`config.mk`:
```
export PLATFORM = asap7
export DESIGN_NAME = apb3_master_sequencer
export DESIGN_NICKNAME = d
export VERILOG_FILES = /design/src/rtl/apb_bridge_pkg.sv /design/src/rtl/apb_rr_arbiter.sv /design/src/rtl/apb3_master_sequencer.sv
export SDC_FILE = /design/constraint.sdc
export NUM_CORES = 1
export LEC_CHECK = 0
export BUFFER_PORTS_ARGS = -buffer_cell BUFx4_ASAP7_75t_R
export CORE_MARGIN = 1
export CORE_UTILIZATION = 45
export CORNER = BC
export CTS_CLUSTER_DIAMETER = 5
export CTS_CLUSTER_SIZE = 40
export DETAILED_ROUTE_END_ITERATION = 8
export HOLD_SLACK_MARGIN = 10.0
export PLACE_DENSITY = 0.77
export SLEW_MARGIN = 20
export SYNTH_ARGS = -nofsm -noshare
export SYNTH_HDL_FRONTEND = slang
export SYNTH_SLANG_ARGS = --single-unit
```
`constraint.sdc`:
```
# times in ps, capacitances in fF
create_clock -name ACLK -period 320 [get_ports ACLK]
set_input_delay 16 -clock ACLK [delete_from_list [all_inputs] [get_ports ACLK]]
set_output_delay 16 -clock ACLK [all_outputs]
set_load 2 [all_outputs]
```
`src/rtl/apb_bridge_pkg.sv`:
```
// Shared types for the APB3 master sequencer: FSM state encoding,
// grant direction and the two APB response codes it produces.
package apb_bridge_pkg;

    typedef enum logic [2:0] {
        SEQ_IDLE,
        SEQ_SETUP,
        SEQ_ACCESS,
        SEQ_DERR
    } seq_state_t;

    typedef enum logic {
        GNT_WRITE,
        GNT_READ
    } grant_t;

    localparam logic [1:0] RESP_OKAY   = 2'b00;
    localparam logic [1:0] RESP_SLVERR = 2'b10;

    function automatic logic [1:0] apb_resp(input logic err);
        return err ? RESP_SLVERR : RESP_OKAY;
    endfunction

endpackage

```
`src/rtl/apb_rr_arbiter.sv`:
```
// Two-requester round-robin arbiter (bit 0 = write, bit 1 = read).
// Ports: clk_i/rst_i, req_i[1:0], advance_i (commit grant), gnt_o[1:0].
module apb_rr_arbiter
    import apb_bridge_pkg::*;
(
    input  logic       clk_i,
    input  logic       rst_i,
    input  logic [1:0] req_i,
    input  logic       advance_i,
    output logic [1:0] gnt_o
);

    grant_t last_q;
    grant_t last_d;

    always_comb begin
        gnt_o = 2'b00;
        unique case (req_i)
            2'b01:   gnt_o = 2'b01;
            2'b10:   gnt_o = 2'b10;
            // Contention: favour whoever did not win last time.
            2'b11:   gnt_o = (last_q == GNT_READ) ? 2'b01 : 2'b10;
            default: gnt_o = 2'b00;
        endcase
    end

    always_comb begin
        last_d = last_q;
        if (advance_i && gnt_o[0]) begin
            last_d = GNT_WRITE;
        end else if (advance_i && gnt_o[1]) begin
            last_d = GNT_READ;
        end
    end

    // Reset to READ so that the first contended grant goes to the write side.
    always_ff @(posedge clk_i) begin
        if (rst_i) begin
            last_q <= GNT_READ;
        end else begin
            last_q <= last_d;
        end
    end

endmodule

```
`src/rtl/apb3_master_sequencer.sv`:
```
// APB3 master: pops AXI4-Lite write/read commands from FWFT FIFOs, runs
// them one at a time on a shared APB3 bus and returns BRESP / read data.
// Ports: ACLK/ARESET; wcmd_* and rcmd_* command FIFO heads and pops;
// rdata_* read-result FIFO push; bresp_* write-response handshake;
// PADDR/PSEL/PENABLE/PWRITE/PWDATA out, PRDATA/PREADY/PSLVERR per slave.
module apb3_master_sequencer
    import apb_bridge_pkg::*;
#(
    parameter int DATA_WIDTH     = 32,
    parameter int ADDRESS        = 32,
    parameter int NUM_SLAVES     = 4,
    parameter int SLV_SEL_LSB    = 12,
    parameter int TIMEOUT_CYCLES = 256
) (
    input  logic                             ACLK,
    input  logic                             ARESET,
    input  logic                             wcmd_empty,
    input  logic [ADDRESS-1:0]               wcmd_addr,
    input  logic [DATA_WIDTH-1:0]            wcmd_data,
    output logic                             wcmd_rd_en,
    input  logic                             rcmd_empty,
    input  logic [ADDRESS-1:0]               rcmd_addr,
    output logic                             rcmd_rd_en,
    input  logic                             rdata_full,
    output logic                             rdata_wr_en,
    output logic [DATA_WIDTH-1:0]            rdata_wdata,
    output logic [1:0]                       rdata_resp,
    output logic                             bresp_valid,
    output logic [1:0]                       bresp_resp,
    input  logic                             bresp_ready,
    output logic [ADDRESS-1:0]               PADDR,
    output logic [NUM_SLAVES-1:0]            PSEL,
    output logic                             PENABLE,
    output logic                             PWRITE,
    output logic [DATA_WIDTH-1:0]            PWDATA,
    input  logic [NUM_SLAVES*DATA_WIDTH-1:0] PRDATA,
    input  logic [NUM_SLAVES-1:0]            PREADY,
    input  logic [NUM_SLAVES-1:0]            PSLVERR
);

    // The slave field is one index wider than needed for the slaves
    // themselves, so an address pointing past the last slave is caught
    // as a decode error instead of silently aliasing onto slave 0.
    localparam int IDXW = $clog2(NUM_SLAVES + 1);
    localparam int CNTW = $clog2(TIMEOUT_CYCLES);
    localparam logic [CNTW-1:0] CNT_LAST  = CNTW'(TIMEOUT_CYCLES - 1);
    localparam logic [IDXW-1:0] IDX_LIMIT = IDXW'(NUM_SLAVES);

    seq_state_t state_q;

    logic [ADDRESS-1:0]    paddr_q;
    logic [DATA_WIDTH-1:0] pwdata_q;
    logic [NUM_SLAVES-1:0] psel_q;
    logic                  penable_q;
    logic                  pwrite_q;
    logic                  wr_q;
    logic [IDXW-1:0]       sel_q;
    logic [CNTW-1:0]       cnt_q;

    logic                  rdata_wr_en_q;
    logic [DATA_WIDTH-1:0] rdata_wdata_q;
    logic [1:0]            rdata_resp_q;
    logic                  bresp_valid_q;
    logic [1:0]            bresp_resp_q;

    logic                  idle_ok;
    logic [1:0]            req;
    logic [1:0]            gnt;
    logic [ADDRESS-1:0]    head_addr;
    logic [IDXW-1:0]       head_idx;
    logic                  head_derr;

    logic                  sel_ready;
    logic                  sel_err;
    logic [DATA_WIDTH-1:0] sel_rdata;

    logic                  done;
    logic [1:0]            done_resp;
    logic [DATA_WIDTH-1:0] done_data;

    // Arbitration is only live in IDLE, so gnt doubles as the FIFO pop.
    assign idle_ok = (state_q == SEQ_IDLE) && !ARESET;
    assign req[0]  = idle_ok && !wcmd_empty && !bresp_valid_q;
    assign req[1]  = idle_ok && !rcmd_empty && !rdata_full;

    apb_rr_arbiter u_arb (
        .clk_i     (ACLK),
        .rst_i     (ARESET),
        .req_i     (req),
        .advance_i (idle_ok),
        .gnt_o     (gnt)
    );

    assign wcmd_rd_en = gnt[0];
    assign rcmd_rd_en = gnt[1];

    assign head_addr = gnt[0] ? wcmd_addr : rcmd_addr;
    assign head_idx  = head_addr[SLV_SEL_LSB +: IDXW];
    assign head_derr = (head_idx >= IDX_LIMIT);

    // Only the captured slave's handshake and data are looked at.
    always_comb begin
        sel_ready = 1'b0;
        sel_err   = 1'b0;
        sel_rdata = '0;
        for (int i = 0; i < NUM_SLAVES; i++) begin
            if (sel_q == IDXW'(i)) begin
                sel_ready = PREADY[i];
                sel_err   = PSLVERR[i];
                sel_rdata = PRDATA[i*DATA_WIDTH +: DATA_WIDTH];
            end
        end
    end

    always_comb begin
        done      = 1'b0;
        done_resp = RESP_SLVERR;
        done_data = '0;
        unique case (state_q)
            SEQ_ACCESS: begin
                if (sel_ready) begin
                    done      = 1'b1;
                    done_resp = apb_resp(sel_err);
                    done_data = sel_rdata;
                end else if (cnt_q == CNT_LAST) begin
                    done = 1'b1;
                end
            end
            SEQ_DERR: done = 1'b1;
            default:  done = 1'b0;
        endcase
    end

    always_ff @(posedge ACLK) begin
        if (ARESET) begin
            state_q       <= SEQ_IDLE;
            paddr_q       <= '0;
            pwdata_q      <= '0;
            psel_q        <= '0;
            penable_q     <= 1'b0;
            pwrite_q      <= 1'b0;
            wr_q          <= 1'b0;
            sel_q         <= '0;
            cnt_q         <= '0;
            rdata_wr_en_q <= 1'b0;
            rdata_wdata_q <= '0;
            rdata_resp_q  <= RESP_OKAY;
            bresp_valid_q <= 1'b0;
            bresp_resp_q  <= RESP_OKAY;
        end else begin
            rdata_wr_en_q <= 1'b0;
            if (bresp_ready) begin
                bresp_valid_q <= 1'b0;
            end
            if (done) begin
                if (wr_q) begin
                    bresp_valid_q <= 1'b1;
                    bresp_resp_q  <= done_resp;
                end else begin
                    rdata_wr_en_q <= 1'b1;
                    rdata_wdata_q <= done_data;
                    rdata_resp_q  <= done_resp;
                end
            end
            unique case (state_q)
                SEQ_IDLE: begin
                    if (|gnt) begin
                        wr_q  <= gnt[0];
                        sel_q <= head_idx;
                        if (head_derr) begin
                            state_q <= SEQ_DERR;
                        end else begin
                            state_q  <= SEQ_SETUP;
                            psel_q   <= NUM_SLAVES'(1) << head_idx;
                            paddr_q  <= head_addr;
                            pwrite_q <= gnt[0];
                            if (gnt[0]) begin
                                pwdata_q <= wcmd_data;
                            end
                        end
                    end
                end
                SEQ_SETUP: begin
                    penable_q <= 1'b1;
                    state_q   <= SEQ_ACCESS;
                end
                SEQ_ACCESS: begin
                    if (done) begin
                        psel_q    <= '0;
                        penable_q <= 1'b0;
                        pwrite_q  <= 1'b0;
                        cnt_q     <= '0;
                        state_q   <= SEQ_IDLE;
                    end else begin
                        cnt_q <= cnt_q + 1'b1;
                    end
                end
                SEQ_DERR: state_q <= SEQ_IDLE;
                default:  state_q <= SEQ_IDLE;
            endcase
        end
    end

    assign PADDR       = paddr_q;
    assign PSEL        = psel_q;
    assign PENABLE     = penable_q;
    assign PWRITE      = pwrite_q;
    assign PWDATA      = pwdata_q;
    assign rdata_wr_en = rdata_wr_en_q;
    assign rdata_wdata = rdata_wdata_q;
    assign rdata_resp  = rdata_resp_q;
    assign bresp_valid = bresp_valid_q;
    assign bresp_resp  = bresp_resp_q;

endmodule

```
==> summary.md, run 1 <==
| Metric | Value |
|---|---|
| Status | `completed` |
| CTS tree | `done` |
| Largest net degree at the start of global routing | `68` |
| Syn Std Cell Area | `94.8 sq um` |
| Peak supply drop | `4.90 mV` |
| Slew Viols, Final | `0` |
| Row count | `53` |
| Full die area | `273 sq um` |
| Commonest non-fill, non-tap cell in the layout | `BUFx4` |
| Synthesis-stage register bit count | `121` |
| Sequential share of the synthesized area | `37.2%` |
| Util after Layout | `77.9%` |
| Starting DRT DRC Count | `274` |
| Place WS | `54.8 ps` |
| Global route total overflow | `0` |
| Area growth, synth to finish | `70.2%` |
| Max Clock Freq | `3560 MHz` |
| GP Congestion | `0.593` |
| Mapped Cells | `780` |
| Cell variety after synth | `30` |
| RSZ-0062 raised after global routing | `false` |
| WHS | `13.1 ps` |
| Final ANT Viol Nets | `0` |
| Total Nets Final | `1675` |
| CP Launch Type | `flop` |
| H-tree depth | `4` |
| FF+latch area | `35.3 sq um` |
| Post-DP HPWL | `2.05 mm` |
| Number of max-cap violations | `0` |
| Worst slew pin tran | `143 ps` |
| Final worst path period need | `281 ps` |
| Crit-path cells | `INVx3 > OR5x1 > NAND2x2 > AOI211x1 > BUFx3 > OR3x1 > OAI21x1 > BUFx2` |
| Clk buf depth | `2` |
| Slew Limit Headroom | `55.2%` |
| Root Driver | `BUFx4` |
| Drt wl/cell | `2.08 microns` |
| CP endpoint | `PADDR[25]` |
| DRC errors left | `0` |
| Tcrit/Tclk final | `87.8%` |
| Io pins | `348` |
| Gr usage total | `13.3%` |
| Skew final | `3.44 ps` |
| Placed instance area | `131 sq um` |
| Hold/Removal Path Class | `in2reg` |
| Final setup violation count | `0` |
| Antenna Cells | `0` |
| Cts bufs inserted | `17` |
| Sink Count | `121` |
| Worst r2r path cells | `8` |
| Leak | `106 nW` |
| Slowest-stage cell, CP | `AOI211x1` |
| Yosys warning total | `1` |
| Arrival time of the worst setup path | `334 ps` |
| Reg2Reg Capture Point | `PADDR[25]` |
| Crit-path max FO | `15` |
| Hold_buf cts | `245` |
| Total negative setup slack | `0 ps` |
| Req. time, crit path | `373 ps` |
| PnR worst setup slack | `38.9 ps` |
| Crit path launch | `state_q[1]` |
| R2R setup slack | `39 ps` |
| Detailed-route wire length | `3.24 mm` |
| Reg clk slew, reported paths | `12 ps` |
| Syn_area_per_cell | `0.122 sq um` |
| Hold_sp | `PREADY[3]` |
| Final hold vios | `0` |
| Commonest non-fill, non-tap cells in the layout | `BUFx4, BUFx2, DFFHQNx1` |
| # fillers | `882` |
| Design Area, Final | `161 sq um` |
| Area of the multi-input gates | `49.3 sq um` |
| Power Dens Cells | `12800 nW/um^2` |
| Vias in the first global route | `9503` |
| Die H | `16.5 microns` |
| WS Path Type | `reg2reg` |
| Via count | `10400` |
| Input/output buffers | `345` |
| Core Region | `207 sq um` |
| Die width | `16.5 microns` |
| Starting density of the core | `45.8%` |
| Worst reg2reg startpoint | `state_q[1]` |
| Vias per inst | `6.67` |
| Post-CTS setup buffers | `0` |
| First-pass GRT wire length | `4.59 mm` |
| Crit path largest cell delay | `53 ps` |
| Post-CTS Resized | `0` |
| Worst setup EP type | `flop` |
| Fraction of layout cells with a size suffix above 1 | `57.6%` |
| Skew-Pair Late Insertion Delay | `61 ps` |
| First-pass DRT Iterations | `4` |
-- per-stage QoR --
step	power (mW)	std cells
after detailed placement	1.14	1190
after CTS	2.00	1467
after global routing	2.10	1556
after floorplan	0.958	781
after global placement	1.14	1190
final	2.06	1556
-- registers in the layout, indices dropped and copies added (netlist names), 2 cells and up --
signal       flops
PADDR           32
PWDATA          32
rdata_wdata     32
cnt_q            8
PSEL             4
sel_q            3
state_q          2
-- metal layers --
layer | vias up | global-route usage [%] | wire [microns]
M7 | - | 0 | 0
M6 | 0 | 0 | 0
M5 | 0 | 6.11 | 268
M4 | 260 | 6.43 | 416
M3 | 828 | 26.5 | 1560
M2 | 5262 | 26.0 | 997
M1 | 4022 | - | -
-- power by group --
group          internal (mW)  switching (mW)  leakage, nW
Sequential             0.626          0.0252         19.8
Combinational          0.364           0.258         79.9
Clock                  0.514           0.275         6.02
Total                   1.50           0.558          106
-- layout make-up --
type,instances,share of cell area (%)
Clock buffer,24,3.46
Clock inverter,8,0.470
Inverter,121,3.31
Multi-Input combinational cell,472,30.6
Sequential cell,121,21.9
Tap cell,106,1.92
Tie cell,2,0.0542
Timing Repair Buffer,702,38.4
-- synth_stat cells --
| cell type | instances | share of area, % |
|---|---|---|
| DFFHQNx1 | 121 | 37 |
| INVx1 | 119 | 5.5 |
| AND3x1 | 79 | 7.3 |
| BUFx2 | 59 | 4.5 |
| NAND2x1 | 45 | 4.2 |
| NOR2x1 | 42 | 3.9 |
| OA211x2 | 38 | 4.7 |
| OR3x1 | 38 | 3.5 |
| AOI21x1 | 36 | 4.4 |
| OA21x2 | 36 | 3.9 |
| OAI21x1 | 36 | 4.4 |
| AO221x1 | 33 | 5.1 |
| AO22x1 | 22 | 3.0 |
| AO32x1 | 13 | 1.6 |
| AND2x2 | 11 | 1.0 |
| OR2x2 | 10 | 0.92 |
| OR4x1 | 10 | 1.1 |
| AO21x1 | 8 | 0.74 |
| BUFx3 | 5 | 0.46 |
| AOI211x1 | 4 | 0.74 |
| AND5x1 | 3 | 0.37 |
| OR5x1 | 3 | 0.37 |
| AOI22x1 | 2 | 0.31 |
| AND4x1 | 1 | 0.11 |
| BUFx4f | 1 | 0.12 |
| INVx2 | 1 | 0.062 |
| INVx3 | 1 | 0.077 |
| NAND2x2 | 1 | 0.15 |
| OA221x2 | 1 | 0.25 |
| TIELOx1 | 1 | 0.046 |
-- how the worst min path moves through the flow --
stage                      endpoint  slack (ps)  depth (start not counted)
floorplan                  PADDR[0]          20                          2
global placement           cnt_q[1]          36                          2
detailed placement         cnt_q[1]          36                          2
CTS                 rdata_wdata[22]         0.7                          4
global route               cnt_q[0]          12                          4
finish                     cnt_q[0]          13                          4
-- cell families after synthesis --
family	count (synthesis)	share of synthesized area [%]
flip-flops	121	37.2
buffers and inverters	186	10.7
other	1	0.0461
AND/OR/NAND/NOR	243	22.8
AO/OA/AOI/OAI	229	29.2
-- critical path, delay by kind of cell, from the launching register on --
family	cells	cell delay (ps)
AND/OR/NAND/NOR	3	101
buffers and inverters	3	64
AO/OA/AOI/OAI	2	59
flip-flops	1	44
Power figures use the tool's default switching activity.
==> run 2, diff against run 1 <==
ABC_AREA = 1   (was default)
CTS_CLUSTER_DIAMETER = default   (was 5)
PLACE_DENSITY = 0.79   (was 0.77)
clock period = 250 ps   (was 320 ps; I/O delays follow)
==> run 2 against run 1 <==
  * The run now ends with negative setup slack unresolved
  * Wire length shrank 1.4%
  * Combinational power grew 22%
  * Power grew 32%
  * Hold slack got worse by 1.1 ps
  * Sequential power up 26%
  * Maximum frequency up 12%
==> summary.md, run 2 <==
| Metric | Value |
|---|---|
| Status | `complete, but fails checks` |
| Failing checks | `negative setup slack` |
| Total Nets Final | `1774` |
| Die H | `17.3 microns` |
| Number of max-cap violations | `0` |
| Cells after DPL | `1305` |
| Clock power share | `41.9%` |
| Max Clock Freq | `3980 MHz` |
| Die width | `17.3 microns` |
| First-pass GRT wire length | `4.78 mm` |
| Yosys warning total | `1` |
| WS Path Type | `reg2reg` |
| Syn_area_per_cell | `0.119 sq um` |
| Crit path depth | `10` |
| Critical path buffers and inverters | `3` |
| Top cell by count, worst path | `NAND2x2` |
| Area leader, netlist | `DFFHQNx1` |
| Req. time, crit path | `306 ps` |
| P_sw | `0.716 mW` |
| Worst slew pin tran | `158 ps` |
| Starting density of the core | `45.7%` |
| Row count | `56` |
| Arrival time of the worst setup path | `308 ps` |
| CP Launch Type | `flop` |
| Post-DP HPWL | `2.04 mm` |
| Cts bufs inserted | `17` |
| Crit-path max FO | `34` |
| Slowest-stage cell, CP | `DFFHQNx1` |
| Slew Viols, Final | `0` |
| Int Power | `2.01 mW` |
| Syn Std Cell Area | `105 sq um` |
| Drt wl/cell | `1.92 microns` |
| Io pins | `348` |
| Total power | `2.72 mW` |
| Commonest non-fill, non-tap cell in the layout | `BUFx4` |
| Worst r2r path cells | `10` |
| Final ANT Viol Nets | `0` |
| Ys flop type | `DFFHQNx1` |
| Detailed-route wire length | `3.20 mm` |
| Comb pwr share | `27.9%` |
| Skew final | `3.67 ps` |
| Leak | `118 nW` |
| Clk buf depth | `2` |
| Flop pwr share | `30.2%` |
| Peak supply drop | `7.20 mV` |
| Hold/Removal Path Class | `in2reg` |
| First-pass DRT Iterations | `4` |
| Reg clk slew, reported paths | `11 ps` |
| Top post-synthesis cells by count | `NAND2x1, INVx1, DFFHQNx1` |
| Worst setup EP type | `flop` |
| Via count | `10400` |
| Final hold vios | `0` |
| Util after Layout | `75.2%` |
| Async S/R FF share, synth | `0%` |
| Final worst path period need | `252 ps` |
| Most frequent cell after synthesis | `NAND2x1` |
| Sequential share of the synthesized area | `33.5%` |
| Root Driver | `BUFx4` |
| Full die area | `299 sq um` |
| Area growth, synth to finish | `64.3%` |
| Synth area leaders | `DFFHQNx1, NAND2x1, AOI21x1, INVx1, NAND3x1` |
| Crit-path cells | `BUFx3 > NAND2x2 > NOR3x1 > NOR2x1 > AND3x4 > NOR2x2 > BUFx10 > NAND2x2 > AOI21x1 > BUFx2` |
| Starting DRT DRC Count | `208` |
| Power Dens Cells | `15700 nW/um^2` |
| Synthesis-stage register bit count | `121` |
| RSZ-0062 raised after global routing | `true` |
| PnR worst setup slack | `-1.52 ps` |
| H-tree depth | `4` |
| Skew-Pair Late Insertion Delay | `62 ps` |
| Gr usage total | `12.3%` |
| Cell depth of the worst hold path | `6` |
| GP Congestion | `0.565` |
| Cell variety after synth | `30` |
| Final setup violation count | `2` |
| Post-Layout Cell Count | `1661` |
| Crit path largest cell delay | `44 ps` |
| DRC errors left | `0` |
| Antenna Cells | `0` |
| Largest net degree at the start of global routing | `69` |
| Sink Count | `121` |
| Global route total overflow | `0` |
| Mapped Cells | `887` |
| Fraction of layout cells with a size suffix above 1 | `55.9%` |
| Share of the synthesized area in the top cell type | `33.5%` |
| Vias in the first global route | `9945` |
| Commonest non-fill, non-tap cells in the layout | `BUFx4, BUFx2, NAND2x1` |
| Input/output buffers | `345` |
| Tcrit/Tclk final | `101%` |
| R2R setup slack | `-2 ps` |
| Slew Limit Headroom | `50.7%` |
| CTS tree | `done` |
| Switching power share of the total | `26.3%` |
| CP delay by family, top | `simple AND/OR/NAND/NOR gates` |
| Vias per inst | `6.24` |
| Core Region | `230 sq um` |
-- run 2: cell types whose count changed after synthesis, sizes merged, moves of 20 or more --
cell	previous run	this run
AND2	11	37
AO221	33	0
AO21	8	33
OAI21	36	16
NAND2	46	173
OR3	38	0
NAND3	0	36
AOI21	36	72
AND3	79	4
-- run 2: per-stage QoR --
stage	setup slack [ps]	area [sq um]	hold WS [ps]	setup TNS [ps]
global route	-3.95	173	9.99	-8.88
detailed placement	-3.83	142	35.7	-3.83
floorplan	16.2	105	21.3	0
CTS	3.28	169	3.67	0
global placement	0.666	142	35.8	0
finish	-1.52	173	12.0	-1.65
-- run 2: cells by family (layout without fill, tap and decap cells) --
group	after synthesis	in the layout	synth area share, %
and+or+nand+nor	334	334	31.2
AOI/OAI and AO/OA	235	235	24.9
buffers and inverters	194	855	10.1
DFF	121	121	33.5
xor gates and xnor gates	2	2	0.305
other	1	2	0.0415
-- run 2: final cells by class --
class                      count  area, sq um
timing repair buffer         691         61.6
multi-input combinational    571         59.7
fill                        1038         57.2
sequential                   121         35.3
clock buffer                  26         6.69
inverter                     132         5.85
tap                          112         3.27
clock inverter                 6        0.554
tie                            2       0.0875
-- run 2: timing repair --
action,4_1_cts,5_1_grt
hold endpoints to repair,108,43
resized for setup,2,10
setup endpoints to repair,1,60
pin swaps,0,4
hold buffers,269,51
setup buffers,0,4
-- run 2: power by group through the flow --
stage	logic (mW)	registers (mW)	clock network, mW
after detailed placement	0.604	0.844	0
after global placement	0.603	0.844	0
after global routing	0.787	0.825	1.17
final	0.760	0.824	1.14
after CTS	0.716	0.822	1.15
after floorplan	0.382	0.837	0
-- run 2: layer usage --
metal	wire (microns)	vias to the layer above	global-route usage, %
M4	388	221	6.22
M1	-	4152	-
M5	182	0	4.53
M2	1070	5299	25.1
M3	1550	700	24.4
M7	0	-	0
M6	0	0	0
-- run 2: worst register-to-register path: stages, from the launching register on --
cell	delay, ps
DFFHQNx1	44
BUFx3	19
NAND2x2	12
NOR3x1	12
NOR2x1	18
AND3x4	27
NOR2x2	11
BUFx10	24
NAND2x2	52
AOI21x1	9
BUFx2	18
-- run 2: worst paths after layout --
check	startpoint	to
setup / recovery	sel_q[1]	bresp_valid
hold / removal	PRDATA[82]	rdata_wdata[18]
setup reg to reg	sel_q[1]	bresp_valid
hold reg to reg	PADDR[13]	PADDR[13]
==> run 3, diff against run 2 <==
SETUP_SLACK_MARGIN = 30.0   (was default)
==> run 3 against run 2 <==
  * The run now ends clean
  * Count of clock-buffer cells in the layout fell by 7
  * Sequential share of layout area decreased by 0.82 points
  * Maximum frequency is 8.7% higher
  * Largest cell class unchanged
==> summary.md, run 3 (same netlist as run 2, synthesis figures left out) <==
| Metric | Value |
|---|---|
| Via count | `11000` |
| Top cell by count, worst path | `BUFx2` |
| CP Launch Type | `flop` |
| Vias in the first global route | `10000` |
| Total negative setup slack | `0 ps` |
| Post-DP HPWL | `2.10 mm` |
| First-pass DRT Iterations | `4` |
| H-tree depth | `4` |
| Gr usage total | `13.1%` |
| Cts bufs inserted | `17` |
| Die H | `17.3 microns` |
| Worst slew pin tran | `169 ps` |
| PnR worst setup slack | `18.6 ps` |
| Area growth, synth to finish | `71.4%` |
| Cell depth of the worst hold path | `6` |
| RSZ-0062 raised after global routing | `true` |
| Clk buf depth | `2` |
| Full die area | `299 sq um` |
| Req. time, crit path | `303 ps` |
| Detailed-route wire length | `3.66 mm` |
| Place WS | `14.9 ps` |
| Power Dens Cells | `13800 nW/um^2` |
| Commonest non-fill, non-tap cells in the layout | `BUFx2, BUFx4, NAND2x1` |
| Input/output buffers | `345` |
| Root Driver | `BUFx4` |
| Tcrit/Tclk final | `92.6%` |
| CP delay by family, top | `compound AO/OA/AOI/OAI gates` |
| Vias per inst | `6.38` |
| Status | `completed` |
| Crit-path cells | `NAND2x2 > NOR2x1 > BUFx6f > AO22x1 > BUFx2 > OA21x2 > BUFx2 > NAND3x2 > AOI21x1` |
| Starting density of the core | `45.7%` |
| Design Area, Final | `180 sq um` |
| Row count | `56` |
| GP Congestion | `0.566` |
| Final hold vios | `0` |
| Final ANT Viol Nets | `0` |
| Io pins | `348` |
| Worst setup EP type | `flop` |
| Skew-Pair Late Insertion Delay | `62 ps` |
| Die width | `17.3 microns` |
| Leak | `127 nW` |
| DRC errors left | `0` |
| Peak supply drop | `6.59 mV` |
| Total Nets Final | `1845` |
| Skew final | `4.72 ps` |
| Slew Limit Headroom | `47.3%` |
| Max Clock Freq | `4320 MHz` |
| Crit-path max FO | `33` |
| Reg clk slew, reported paths | `11 ps` |
| Placed instance area | `143 sq um` |
| Critical path buffers and inverters | `3` |
| Worst r2r path cells | `9` |
| Total power | `2.50 mW` |
| Largest net degree at the start of global routing | `69` |
| Fraction of layout cells with a size suffix above 1 | `60.3%` |
| CTS tree | `done` |
| First-pass GRT wire length | `5.06 mm` |
| Crit path depth | `9` |
| Drt wl/cell | `2.11 microns` |
| Sink Count | `121` |
| Final setup violation count | `0` |
| Commonest non-fill, non-tap cell in the layout | `BUFx2` |
| Crit path largest cell delay | `55 ps` |
| WS Path Type | `reg2reg` |
| Arrival time of the worst setup path | `285 ps` |
| Number of max-cap violations | `0` |
| Global route total overflow | `0` |
| Hold/Removal Path Class | `in2reg` |
| Slew Viols, Final | `0` |
| Antenna Cells | `0` |
| Slowest-stage cell, CP | `DFFHQNx2` |
| Starting DRT DRC Count | `136` |
| Core Region | `230 sq um` |
| Final worst path period need | `231 ps` |
run 3: path summary, 6_finish.rpt:
path / from / endpoint / slack [ps]
setup / recovery: sel_q[2] / rdata_wdata[28] / 19
hold reg to reg: PADDR[12] / PADDR[12] / 37
hold / removal: PRDATA[43] / rdata_wdata[11] / 9
setup reg to reg: sel_q[2] / rdata_wdata[28] / 19
run 3: tightest hold or removal path, cell delays in order:
cell and delay (ps):
BUFx4 15, NAND2x1 6, AND4x1 13, NOR2x1 8
NAND3x1 9, AOI21x1 8
run 3: report_power, final:
group,switching [mW],internal [mW]
combinational,0.366,0.467
sequential,0.0315,0.791
clock,0.353,0.489
total,0.750,1.75
run 3: routing by layer:
metal  GRT usage (%)  share of wire [%]  wire length, microns
M7                 0                  0                     0
M6                 0                  0                     0
M5              4.66                5.6                   203
M4              6.24                 13                   459
M3              25.9                 49                  1790
M2              27.2                 33                  1210
run 3: final cells by class:
| class | instances | area (sq um) |
|---|---|---|
| Clock buffer | 19 | 4.04 |
| Fill cell | 968 | 49.8 |
| Inverter | 132 | 5.90 |
| Multi-Input combinational cell | 571 | 61.7 |
| Sequential cell | 121 | 35.3 |
| Timing Repair Buffer | 762 | 69.1 |
| Clock inverter | 12 | 1.09 |
| Tap cell | 112 | 3.27 |
| Tie cell | 2 | 0.0875 |
run 3: repair_timing:
action	in CTS	in global routing
setup buffers	8	13
hold endpoints to repair	106	50
cloned	1	8
gates resized for setup	18	52
pin swaps	5	24
hold buffers	270	96
setup endpoints to repair	71	103
run 3: through the flow:
stage	std cells	hold WS, ps	utilization (%)
floorplan	888	21.3	-
CTS	1614	-6.75	73.5
finish	1731	8.84	78.4
global route	1731	9.33	78.4
global placement	1304	35.0	62.0
detailed placement	1304	35.2	62.0
